**src/rtl/misr_session_ctrl.sv**
```systemverilog
// Sequences one MISR signature-test session: seed, capture window with an optional
// single bit-flip injection, drain, then compare both signatures against golden values.
module misr_session_ctrl #(
    parameter int         MISR_W   = 3,
    parameter int         CYC_W    = 8,
    parameter int         LAT      = 1,
    parameter logic [3:0] NONE_SEL = 4'h8
) (
    input  logic              clk,
    input  logic              rst,
    input  logic              start,
    input  logic              abort,
    input  logic [CYC_W-1:0]  run_len,
    input  logic              inj_en,
    input  logic [2:0]        inj_slot,
    input  logic [CYC_W-1:0]  inj_cyc,
    input  logic [MISR_W-1:0] golden_a,
    input  logic [MISR_W-1:0] golden_b,
    input  logic [MISR_W-1:0] sig_a,
    input  logic [MISR_W-1:0] sig_b,
    output logic              m_rst,
    output logic              cap_en,
    output logic [3:0]        binary_in,
    output logic              busy,
    output logic              done,
    output logic              pass,
    output logic [1:0]        fail_mask,
    output logic              inj_fired,
    output logic [CYC_W-1:0]  cycle_cnt
);
    typedef enum logic [2:0] {
        S_IDLE, S_SEED, S_RUN, S_DRAIN, S_CHECK, S_DONE
    } state_t;

    localparam logic [3:0] DRAIN_LAST = (LAT > 0) ? 4'(LAT - 1) : 4'd0;
    localparam state_t     AFTER_RUN  = (LAT == 0) ? S_CHECK : S_DRAIN;

    state_t            state_q, state_d;
    logic [CYC_W-1:0]  cycle_cnt_q, cnt_d;
    logic [3:0]        drain_q;
    logic [CYC_W-1:0]  run_len_q, inj_cyc_q;
    logic              inj_en_q;
    logic [2:0]        inj_slot_q;
    logic [MISR_W-1:0] gold_q [2];
    logic [MISR_W-1:0] sig_arr [2];
    logic [1:0]        mismatch;
    logic              abort_hit, inj_hit;
    logic [CYC_W-1:0]  run_last;

    logic              m_rst_q, cap_en_q, busy_q, done_q, pass_q, inj_fired_q;
    logic [3:0]        binary_in_q;
    logic [1:0]        fail_mask_q;

    assign sig_arr[0] = sig_a;
    assign sig_arr[1] = sig_b;

    // Bit gi of the mask flags MISR gi+1 disagreeing with its latched golden value.
    for (genvar gi = 0; gi < 2; gi++) begin : g_cmp
        assign mismatch[gi] = (sig_arr[gi] != gold_q[gi]);
    end

    assign run_last = run_len_q - CYC_W'(1);

    always_comb begin
        state_d   = state_q;
        cnt_d     = cycle_cnt_q;
        abort_hit = 1'b0;
        case (state_q)
            S_IDLE: begin
                if (start) begin
                    state_d = S_SEED;
                    cnt_d   = '0;
                end
            end
            S_SEED:  state_d = (run_len_q == '0) ? AFTER_RUN : S_RUN;
            S_RUN: begin
                if (cycle_cnt_q == run_last) begin
                    state_d = AFTER_RUN;
                end else begin
                    cnt_d = cycle_cnt_q + CYC_W'(1);
                end
            end
            S_DRAIN: if (drain_q == DRAIN_LAST) state_d = S_CHECK;
            S_CHECK: state_d = S_DONE;
            S_DONE:  state_d = S_IDLE;
            default: state_d = S_IDLE;
        endcase
        if (abort && state_q != S_IDLE && state_q != S_DONE) begin
            abort_hit = 1'b1;
            state_d   = S_DONE;
            cnt_d     = cycle_cnt_q;
        end
        // Decided on the next-state values so the select lines up with its RUN cycle.
        inj_hit = inj_en_q && (state_d == S_RUN) && (cnt_d == inj_cyc_q);
    end

    always_ff @(posedge clk) begin
        if (!rst) begin
            state_q     <= S_IDLE;
            cycle_cnt_q <= '0;
            drain_q     <= '0;
            run_len_q   <= '0;
            inj_cyc_q   <= '0;
            inj_en_q    <= 1'b0;
            inj_slot_q  <= '0;
            gold_q[0]   <= '0;
            gold_q[1]   <= '0;
            m_rst_q     <= 1'b1;
            cap_en_q    <= 1'b0;
            binary_in_q <= NONE_SEL;
            busy_q      <= 1'b0;
            done_q      <= 1'b0;
            pass_q      <= 1'b0;
            fail_mask_q <= 2'b00;
            inj_fired_q <= 1'b0;
        end else begin
            state_q     <= state_d;
            cycle_cnt_q <= cnt_d;
            drain_q     <= (state_q == S_DRAIN) ? drain_q + 4'd1 : 4'd0;
            m_rst_q     <= (state_d == S_IDLE) || (state_d == S_SEED);
            cap_en_q    <= (state_d == S_RUN);
            busy_q      <= state_d inside {S_SEED, S_RUN, S_DRAIN, S_CHECK};
            done_q      <= (state_d == S_DONE);
            binary_in_q <= inj_hit ? {1'b0, inj_slot_q} : NONE_SEL;
            if (inj_hit) begin
                inj_fired_q <= 1'b1;
            end
            if (state_q == S_IDLE && start) begin
                run_len_q   <= run_len;
                inj_en_q    <= inj_en;
                inj_slot_q  <= inj_slot;
                inj_cyc_q   <= inj_cyc;
                gold_q[0]   <= golden_a;
                gold_q[1]   <= golden_b;
                pass_q      <= 1'b0;
                fail_mask_q <= 2'b00;
                inj_fired_q <= 1'b0;
            end
            if (state_d == S_DONE) begin
                fail_mask_q <= abort_hit ? 2'b11 : mismatch;
                pass_q      <= !abort_hit && (mismatch == 2'b00);
            end
        end
    end

    assign m_rst     = m_rst_q;
    assign cap_en    = cap_en_q;
    assign binary_in = binary_in_q;
    assign busy      = busy_q;
    assign done      = done_q;
    assign pass      = pass_q;
    assign fail_mask = fail_mask_q;
    assign inj_fired = inj_fired_q;
    assign cycle_cnt = cycle_cnt_q;

endmodule

```
**config.mk**
```make
export PLATFORM = asap7
export DESIGN_NAME = misr_session_ctrl
export DESIGN_NICKNAME = d
export VERILOG_FILES = /design/src/rtl/misr_session_ctrl.sv
export SDC_FILE = /design/constraint.sdc
export NUM_CORES = 1
export LEC_CHECK = 0
export ABC_AREA = 1
export BUFFER_PORTS_ARGS = -buffer_cell BUFx2_ASAP7_75t_R
export CORE_AREA = 2 2 11.9 12.1
export CORNER = BC
export CTS_CLUSTER_DIAMETER = 15
export DETAILED_ROUTE_END_ITERATION = 10
export DIE_AREA = 0 0 13.9 14.1
export HOLD_SLACK_MARGIN = 12.0
export PLACE_DENSITY_LB_ADDON = 0.1
export SLEW_MARGIN = 15
export SYNTH_ARGS = -nofsm -noshare
export SYNTH_HDL_FRONTEND = slang
export SYNTH_SLANG_ARGS = --single-unit
```
**constraint.sdc**
```tcl
# times in ps, capacitances in fF
create_clock -name clk -period 278 [get_ports clk]
set_clock_uncertainty 15 [all_clocks]
set_input_delay 41.7 -clock clk [delete_from_list [all_inputs] [get_ports clk]]
set_output_delay 41.7 -clock clk [all_outputs]
set_load 0.5 [all_outputs]
```
==> impl_metrics.yaml, run 1 <==
sta:
  totalNegativeSetupSlack_ps: -227
  hold-worst-slack_ps: 14.3
  rsz0062_at_grt: "yes"
  post-route-min-period_ps: 316
  drv_slew: 0
  worstMarginPinSlew_ps: 70.4
  maxClockFrequency_ghz: 3.17
  slack_of_the_critical_path_ps: -37.9
  final_hold_viol_count: 0
  report.final.setup_viol: 9
  period_share: 1.14
  slew_headroom: 0.780
finish:
  area_delta_synth_final_pct: 31.9
  num_antenna_cells: 0
  fraction_of_layout_cells_with_a_size_suffix_above_1: 0.459
  final_core_utilization: 0.683
  layout.filler_cells: 527
  layout.nets: 601
  mostFrequentLayoutCell: "BUFx2_ASAP7_75t_R"
  mostFrequentLayoutCells: "BUFx2_ASAP7_75t_R (115), INVx1_ASAP7_75t_R (76), BUFx3_ASAP7_75t_R (54), DFFHQNx1_ASAP7_75t_R (52)"
cts:
  cts.reportedPaths.clkPinSlew_ps: 41
  cts_root_buf: "BUFx2_ASAP7_75t_R"
  cts_made_buffers: 5
  clkLatencyLatePin_ps: 46
  cts_tree: "built"
  cts_max_path_buffers: 2
  tritoncts_num_sinks: 53
  htree_levels: 2
grt:
  grt_max_degree: 28
  grt_pass1_vias: 3625
  grt.overflow.total: 0
  track_usage: 0.0669
  grt_pass1_wl_um: 1720
critical_path:
  cp-start-kind: "register"
  r2r_depth: 17
  timing.critical_path.from: "run_len_q[2]"
  worst_ep_required_time_ps: 299
  regToRegSetupSlack_ps: -38
  cp_data_arrival_time_ps: 337
  critical_path_fanouts_max: 5
  crit_type: "reg2reg"
  cp-end-kind: "register"
  critical_path.reg2reg.endpoint: "binary_in[1]"
  worst_r2r_startpoint: "run_len_q[2]"
power:
  power.share.clock: 0.092
  seqPwrFrac: 0.282
  comb_power_share: 0.626
  power_switching_share: 0.422
  total_power_mw: 1.53
  leakage_power_total_nw: 43.6
  powerDensity_nw_per_um2: 23500
  net-switching-power_uw: 647
  ir_drop_v: 0.00721
  intPower_uw: 885
detailed_routing:
  drt-m2-wl_um: 421
  remaining_drc_errors: 0
  per_cell_routed_wire_length_um: 1.67
  m3RoutedLength_um: 525
  m4WireLength_um: 83
  routed_wirelength_um: 1070
  drtPass1Iterations: 2
  detailroute.via_count: 3827
  drt_first_iter_violations: 46
  drt.antenna.violating_nets: 0
  vias_per_cell: 6.00
worst_hold_path:
  min_to: "inj_cyc_q[2]"
  hold_path_class: "in2reg"
  holdPathStages: 4
  worstHoldStart: "inj_cyc[2]"
floorplanning:
  die-width_um: 13.9
  floorplan.rows: 36
  ios: 56
  dieHeight_um: 14.1
  initial_utilization: 0.518
  floorplan.die_area_sq_um: 196
  core-area_sq_um: 95.5
synth:
  fraction_of_the_yosys_area_taken_by_sequential_cells: 0.312
  ys_async_sr_fraction: 0
  ys_top_cells_by_area: "DFFHQNx1_ASAP7_75t_R (31%), AOI21x1_ASAP7_75t_R (7.3%), OAI21x1_ASAP7_75t_R (7.3%)"
  synth.cell_area_sq_um: 49.5
  ys_dominant_reg_cell: "DFFHQNx1_ASAP7_75t_R"
  postSynthRegisterBits: 53
  synth.top_cell.area_share: 0.312
  per_instance_average_area_after_synthesis_sq_um: 0.123
  synth_fp_nets: 437
  yosysTopAreaCell: "DFFHQNx1_ASAP7_75t_R"
  syn-instance-count: 401
  yosys_warnings: 1
  synth.lib_cells_used.distinct: 29
place:
  globalplace.congestion: 0.613
  post-dp-hpwl_um: 846
  buffer_ports.inserted: 55
flow_run:
  timing.max_cap.violations: 0
outcome:
  status: "finished, violations left"
  failed_checks: "setup timing"
## power groups by stage
stage | combinational, mW | sequential [mW] | clock, mW
after floorplan | 0.672 | 0.444 | 0
after global placement | 0.846 | 0.443 | 0
after detailed placement | 0.852 | 0.443 | 0
after CTS | 0.892 | 0.432 | 0.144
after global routing | 1.00 | 0.435 | 0.151
final | 0.958 | 0.432 | 0.142
## per-stage QoR
step	area [sq um]	cells	worst slack [ps]
6_report	65.2	638	-37.9
5_1_grt	65.2	638	-47.9
4_1_cts	63.8	627	-35.3
3_5_place_dp	58.6	562	-37.4
3_3_place_gp	58.6	562	-33.8
2_1_floorplan	49.5	401	-32.2
## layer usage
layer | vias to the layer above | track usage | part of all wire
M7 | - | 0 | 0
M6 | 0 | 0 | 0
M5 | 0 | 0.0168 | 0.033
M4 | 33 | 0.0226 | 0.078
M3 | 156 | 0.143 | 0.49
M2 | 2049 | 0.141 | 0.39
M1 | 1589 | - | -
## state kept, by name (all words and copies together) (netlist names), 2 cells and up
signal / cells
inj_slot_q: 3
binary_in: 4
fail_mask: 2
state_q: 3
run_len_q: 8
gold_q: 6
inj_cyc_q: 8
drain_q: 4
cycle_cnt: 8
## repair_timing
action                                  in CTS  in global routing
endpoints found under the setup margin       9                 10
pin swaps                                   14                 12
endpoints found under the hold margin       33                  2
hold buffers                                53                  2
resized for setup                            2                  7
setup buffers                                4                  9
## cell families after synthesis
logic type,count (synthesis),share of synthesized area
AND/OR/NAND/NOR,125,0.269
AO/OA/AOI/OAI,102,0.244
buffers and inverters,99,0.103
flip-flops,53,0.312
XOR/XNOR,22,0.0719
## cells in the mapped netlist, drive strengths merged (3+ instances only)
library cell  instances
INV                  86
DFFHQN               53
NOR2                 39
NAND2                32
AOI21                31
OAI21                31
AO22                 26
AND2                 20
XOR2                 18
AND3                 17
BUF                  13
OA21                  9
NOR3                  8
NAND3                 7
XNOR2                 4
AO21                  3
## final cells by class
cell class                 count  area (sq um)  share of cell area
inverter                      86          4.01              0.0615
timing repair buffer         170          13.6               0.209
sequential                    53          15.5               0.237
clock inverter                 3         0.510             0.00782
multi-input combinational    249          29.2               0.447
tap                           72          2.10              0.0322
clock buffer                   5         0.365             0.00559
## critical path, cell delays in order (launching register included)
cell	delay [ps]
DFFHQNx2_ASAP7_75t_R	54
NAND2x2_ASAP7_75t_R	22
INVx5_ASAP7_75t_R	8
BUFx3_ASAP7_75t_R	15
AOI21x1_ASAP7_75t_R	13
OAI21x1_ASAP7_75t_R	9
NAND2x1_ASAP7_75t_R	14
NOR2x2_ASAP7_75t_R	11
NAND2x2_ASAP7_75t_R	16
BUFx6f_ASAP7_75t_R	16
OAI21x1_ASAP7_75t_R	10
AOI21x1_ASAP7_75t_R	12
AOI21x1_ASAP7_75t_R	12
XOR2x2_ASAP7_75t_R	27
NAND2x1_ASAP7_75t_R	9
NOR2x2_ASAP7_75t_R	12
NAND3x2_ASAP7_75t_R	15
NOR2x2_ASAP7_75t_R	9
## worst max-delay path by stage
| stage | slack, ps | endpoint | cells after the start |
|---|---|---|---|
| 6_report | -38 | binary_in[1] | 17 |
| 5_1_grt | -48 | binary_in[1] | 17 |
| 4_1_cts | -35 | binary_in[1] | 17 |
| 3_3_place_gp | -34 | binary_in[2] | 15 |
| 2_1_floorplan | -32 | binary_in[0] | 18 |
| 3_5_place_dp | -37 | binary_in[1] | 15 |
(Power assumes the default switching activity.)
==> inputs of run 2 (changes only) <==
- CORE_AREA: 2 2 11.9 12.1 -> 2 2 11.6 11.8
- CTS_CLUSTER_DIAMETER: 15 -> 5
- DIE_AREA: 0 0 13.9 14.1 -> 0 0 13.6 13.8
- SETUP_SLACK_MARGIN: default -> 2.0
- clock period: 278 -> 383 ps (I/O delays scaled with it)
==> run 2 against run 1 <==
  * Register-to-register slack gained 74 ps
  * Maximum frequency decreased by 9.0%
  * Design area is 13% lower
  * Total power down 37%
  * The flow now finishes without violations
  * Wire length fell by 14%
  * Die area decreased by 4.2%
==> impl_metrics.yaml, run 2 (synthesized netlist as in run 1, its figures left out) <==
outcome:
  status: "completed"
critical_path:
  cp-end-kind: "register"
  regToRegSetupSlack_ps: 36
  cp_cell_sequence: "NAND2x2 > INVx5 > NAND2x2 > NAND2x1 > XOR2x2 > NOR2x2 > NAND2x2 > NOR2x2 > AOI21x1 > INVx1 > OAI21x1 > NOR2x1 > NOR2x1 > NAND2x1 > NOR2x2 > NAND3x2 > NOR2x2"
  worst_path_dominant_cell_family: "simple AND/OR/NAND/NOR gates"
  worst_ep_required_time_ps: 403
  crit_top_cell: "NOR2x2_ASAP7_75t_R"
  cp-start-kind: "register"
  max_stage_delay_ps: 63
  count_of_buffer_and_inverter_cells_on_the_critical_path: 2
  critical_path_fanouts_max: 9
  crit_type: "reg2reg"
  timing.critical_path.slowest_stage_cell: "DFFHQNx1_ASAP7_75t_R"
  cp_data_arrival_time_ps: 367
detailed_routing:
  drt.antenna.violating_nets: 0
  m4WireLength_um: 61
  remaining_drc_errors: 0
  detailroute.via_count: 3322
  m3RoutedLength_um: 451
  routed_wirelength_um: 922
  drt_first_iter_violations: 28
  drtPass1Iterations: 4
  drt-m2-wl_um: 373
  vias_per_cell: 6.07
  per_cell_routed_wire_length_um: 1.69
floorplanning:
  core-area_sq_um: 89.8
  floorplan.die_area_sq_um: 188
  initial_utilization: 0.551
  floorplan.rows: 35
  ios: 56
  die-width_um: 13.6
  dieHeight_um: 13.8
finish:
  fraction_of_layout_cells_with_a_size_suffix_above_1: 0.348
  area_delta_synth_final_pct: 15.2
  mostFrequentLayoutCells: "BUFx2_ASAP7_75t_R (86), INVx1_ASAP7_75t_R (78), DFFHQNx1_ASAP7_75t_R (53), OAI21x1_ASAP7_75t_R (31), AOI21x1_ASAP7_75t_R (31)"
  num_antenna_cells: 0
  mostFrequentLayoutCell: "BUFx2_ASAP7_75t_R"
  layout.nets: 512
sta:
  drv_slew: 0
  hold-worst-slack_ps: 19.8
  period_share: 0.906
  maxClockFrequency_ghz: 2.88
  report.final.setup_viol: 0
  rsz0062_at_grt: "no"
  slew_headroom: 0.657
  final_hold_viol_count: 0
  worstMarginPinSlew_ps: 110
  post-route-min-period_ps: 347
  totalNegativeSetupSlack_ps: 0
flow_run:
  timing.max_cap.violations: 0
place:
  buffer_ports.inserted: 55
  post-dp-hpwl_um: 751
  globalplace.congestion: 0.590
cts:
  tritoncts_num_sinks: 53
  postCtsSetupRepairBufs: 0
  cts_tree: "built"
  htree_levels: 2
  cts_max_path_buffers: 2
  cts.reportedPaths.clkPinSlew_ps: 38
  clkLatencyLatePin_ps: 45
  cts_root_buf: "BUFx2_ASAP7_75t_R"
  cts_made_buffers: 5
power:
  seqPwrFrac: 0.334
  comb_power_share: 0.557
  ir_drop_v: 0.00416
  leakage_power_total_nw: 34.8
  intPower_uw: 537
  net-switching-power_uw: 427
  power.share.clock: 0.109
  powerDensity_nw_per_um2: 16900
  power_switching_share: 0.443
grt:
  grt.overflow.total: 0
  track_usage: 0.0607
  grt_pass1_wl_um: 1520
  grt_pass1_vias: 3238
  grt_max_degree: 28
worst_hold_path:
  hold_path_class: "in2reg"
## run 2: layer usage
layer  part of all wire  global-route usage
M2                 0.40               0.132
M3                 0.49               0.124
M4                0.066              0.0209
M5                0.039              0.0170
M6                    0                   0
M7                    0                   0
## run 2: worst paths after layout
kind	start	end	depth (start not counted)
setup / recovery	run_len_q[1]	binary_in[2]	17
hold / removal	inj_cyc[7]	inj_cyc_q[7]	3
setup reg to reg	run_len_q[1]	binary_in[2]	17
hold reg to reg	inj_fired	inj_fired	1
## run 2: layout make-up
type                       count  area, sq um
multi-input combinational    249         28.9
inverter                      86         3.97
timing repair buffer          81         5.90
sequential                    53         15.5
clock buffer                   7        0.598
clock inverter                 1        0.117
fill                         522         32.8
tap                           70         2.04
## run 2: power by group through the flow
| stage | registers (mW) | clock network (mW) | logic (mW) |
|---|---|---|---|
| global route | 0.325 | 0.112 | 0.564 |
| CTS | 0.322 | 0.107 | 0.540 |
| finish | 0.322 | 0.105 | 0.536 |
| detailed placement | 0.331 | 0 | 0.533 |
| floorplan | 0.322 | 0 | 0.488 |
| global placement | 0.330 | 0 | 0.530 |
## run 2: per-stage QoR
stage / std cells / worst slack (ps) / power, mW / instance area (sq um) / utilization
2_1_floorplan: 401 / 68.9 / 0.809 / 49.5 / -
3_3_place_gp: 513 / 44.3 / 0.860 / 54.4 / 0.606
3_5_place_dp: 513 / 40.8 / 0.863 / 54.4 / 0.606
4_1_cts: 547 / 38.0 / 0.968 / 57.0 / 0.635
5_1_grt: 547 / 23.4 / 1.00 / 57.0 / 0.635
6_report: 547 / 35.8 / 0.964 / 57.0 / 0.635
## run 2: repair_timing
item,CTS,global route
resized for setup,0,0
hold buffers,26,0
setup endpoints to repair,0,0
hold endpoints to repair,26,0
## run 2: worst reg2reg max path, stage by stage, from the launching register on
cell and delay, ps:
DFFHQNx1_ASAP7_75t_R 63, NAND2x2_ASAP7_75t_R 35, INVx5_ASAP7_75t_R 12, NAND2x2_ASAP7_75t_R 12, NAND2x1_ASAP7_75t_R 8, XOR2x2_ASAP7_75t_R 31
NOR2x2_ASAP7_75t_R 11, NAND2x2_ASAP7_75t_R 26, NOR2x2_ASAP7_75t_R 21, AOI21x1_ASAP7_75t_R 15, INVx1_ASAP7_75t_R 10, OAI21x1_ASAP7_75t_R 13
NOR2x1_ASAP7_75t_R 10, NOR2x1_ASAP7_75t_R 10, NAND2x1_ASAP7_75t_R 10, NOR2x2_ASAP7_75t_R 12, NAND3x2_ASAP7_75t_R 15, NOR2x2_ASAP7_75t_R 9
==> inputs of run 3 (changes only) <==
- clock period: 383 -> 370 ps (I/O delays scaled with it)
==> run 3 against run 2 <==
  * Non-clock buffer count increased by 1
  * Final cell count increased by 0.18%
  * Global-route usage increased by 0.078 points
  * Critical endpoint unchanged
  * Largest cell class unchanged
  * Hold slack lost 3.5 ps
  * Largest power group unchanged
  * Die area stayed put
  * Register-to-register slack got worse by 11 ps
  * Sequential power up 3%
==> impl_metrics.yaml, run 3 (synthesized netlist as in run 1, its figures left out) <==
finish:
  num_antenna_cells: 0
  fraction_of_layout_cells_with_a_size_suffix_above_1: 0.349
  layout.nets: 513
  mostFrequentLayoutCells: "BUFx2_ASAP7_75t_R (86), INVx1_ASAP7_75t_R (78), DFFHQNx1_ASAP7_75t_R (53), OAI21x1_ASAP7_75t_R (31), AOI21x1_ASAP7_75t_R (31)"
  mostFrequentLayoutCell: "BUFx2_ASAP7_75t_R"
  area_delta_synth_final_pct: 16.0
  layout.filler_cells: 504
place:
  globalplace.congestion: 0.588
  post-dp-hpwl_um: 752
  dpl_worst_slack_ps: 29.8
  buffer_ports.inserted: 55
critical_path:
  cp_data_arrival_time_ps: 365
  critical_path_fanouts_max: 9
  worst_ep_required_time_ps: 390
  crit_top_cell: "NOR2x2_ASAP7_75t_R"
  cp-start-kind: "register"
  crit_type: "reg2reg"
  timing.critical_path.slowest_stage_cell: "DFFHQNx1_ASAP7_75t_R"
  cp_cell_sequence: "NAND2x2 > INVx5 > NAND2x2 > NAND2x1 > XOR2x2 > NOR2x2 > NAND2x2 > NOR2x2 > AOI21x1 > INVx1 > OAI21x1 > NOR2x1 > NOR2x1 > NAND2x1 > NOR2x2 > NAND3x2 > NOR2x2"
  max_stage_delay_ps: 61
  cp-end-kind: "register"
detailed_routing:
  drt_first_iter_violations: 49
  m3RoutedLength_um: 433
  m4WireLength_um: 63
  drtPass1Iterations: 4
  drt.antenna.violating_nets: 0
  remaining_drc_errors: 0
  vias_per_cell: 6.07
  per_cell_routed_wire_length_um: 1.67
  drt-m2-wl_um: 376
  detailroute.via_count: 3328
  routed_wirelength_um: 917
sta:
  slew_headroom: 0.655
  period_share: 0.932
  post-route-min-period_ps: 345
  totalNegativeSetupSlack_ps: 0
  worstMarginPinSlew_ps: 111
  slack_of_the_critical_path_ps: 25.0
  report.final.setup_viol: 0
  final_hold_viol_count: 0
  rsz0062_at_grt: "no"
  maxClockFrequency_ghz: 2.90
  drv_slew: 0
floorplanning:
  floorplan.rows: 35
  dieHeight_um: 13.8
  die-width_um: 13.6
  ios: 56
  initial_utilization: 0.551
  floorplan.die_area_sq_um: 188
  core-area_sq_um: 89.8
grt:
  grt_max_degree: 28
  grt_pass1_wl_um: 1540
  track_usage: 0.0615
  grt_pass1_vias: 3318
  grt.overflow.total: 0
cts:
  hold_buffer_count_at_cts: 26
  cts_root_buf: "BUFx2_ASAP7_75t_R"
  post_cts_resize_count: 0
  cts_max_path_buffers: 2
  clkLatencyLatePin_ps: 46
  cts_made_buffers: 5
  cts_tree: "built"
  cts.reportedPaths.clkPinSlew_ps: 40
  tritoncts_num_sinks: 53
  htree_levels: 2
  postCtsSetupRepairBufs: 0
power:
  powerDensity_nw_per_um2: 17600
  ir_drop_v: 0.00453
  leakage_power_total_nw: 35.0
worst_hold_path:
  hold_path_class: "in2reg"
flow_run:
  timing.max_cap.violations: 0
outcome:
  status: "completed"
-- run 3: changes by cell type in the layout (fill, tap and decap cells not counted), sizes merged --
cell | before | now
CKINVDC | 0 | 1
-- run 3: final cells by class --
cell class	count	area, sq um	area share
Sequential cell	53	15.5	0.269
Clock buffer	6	0.598	0.0104
Inverter	86	3.97	0.0691
Clock inverter	2	0.394	0.00686
Tap cell	70	2.04	0.0356
Timing Repair Buffer	82	5.99	0.104
Multi-Input combinational cell	249	28.9	0.504
-- run 3: worst paths after layout --
kind | cells past startpoint | startpoint | slack, ps | end
max reg2reg | 17 | run_len_q[0] | 25 | binary_in[2]
min | 3 | inj_cyc[1] | 16 | inj_cyc_q[1]
max | 17 | run_len_q[0] | 25 | binary_in[2]
min reg2reg | 1 | inj_fired | 24 | inj_fired
-- run 3: stage by stage --
step            util  instance area [sq um]  hold WS [ps]  total power [mW]  cells
2_1_floorplan      -                   49.5          20.1             0.838    401
3_3_place_gp   0.607                   54.5          21.7             0.892    514
3_5_place_dp   0.607                   54.5          22.1             0.895    514
4_1_cts        0.639                   57.4          16.6              1.01    548
5_1_grt        0.639                   57.4          12.7              1.05    548
6_report       0.639                   57.4          16.3              1.01    548
-- run 3: metal layers --
layer | up-vias | track usage | share of wire
M3 | 106 | 0.122 | 0.47
M1 | 1415 | - | -
M5 | 0 | 0.0196 | 0.047
M7 | - | 0 | 0
M6 | 0 | 0 | 0
M4 | 40 | 0.0233 | 0.069
M2 | 1767 | 0.135 | 0.41
-- run 3: critical path, delay by kind of cell, from the launching register on --
kind / cells / cell delay [ps]
buffers and inverters: 2 / 21
DFF: 1 / 61
and+or+nand+nor: 12 / 174
xor gates and xnor gates: 1 / 31
AOI/OAI and AO/OA: 2 / 28
-- run 3: power by group --
part	switching, mW	internal (mW)
Clock	0.0756	0.0420
Sequential	0.0363	0.296
Combinational	0.332	0.227
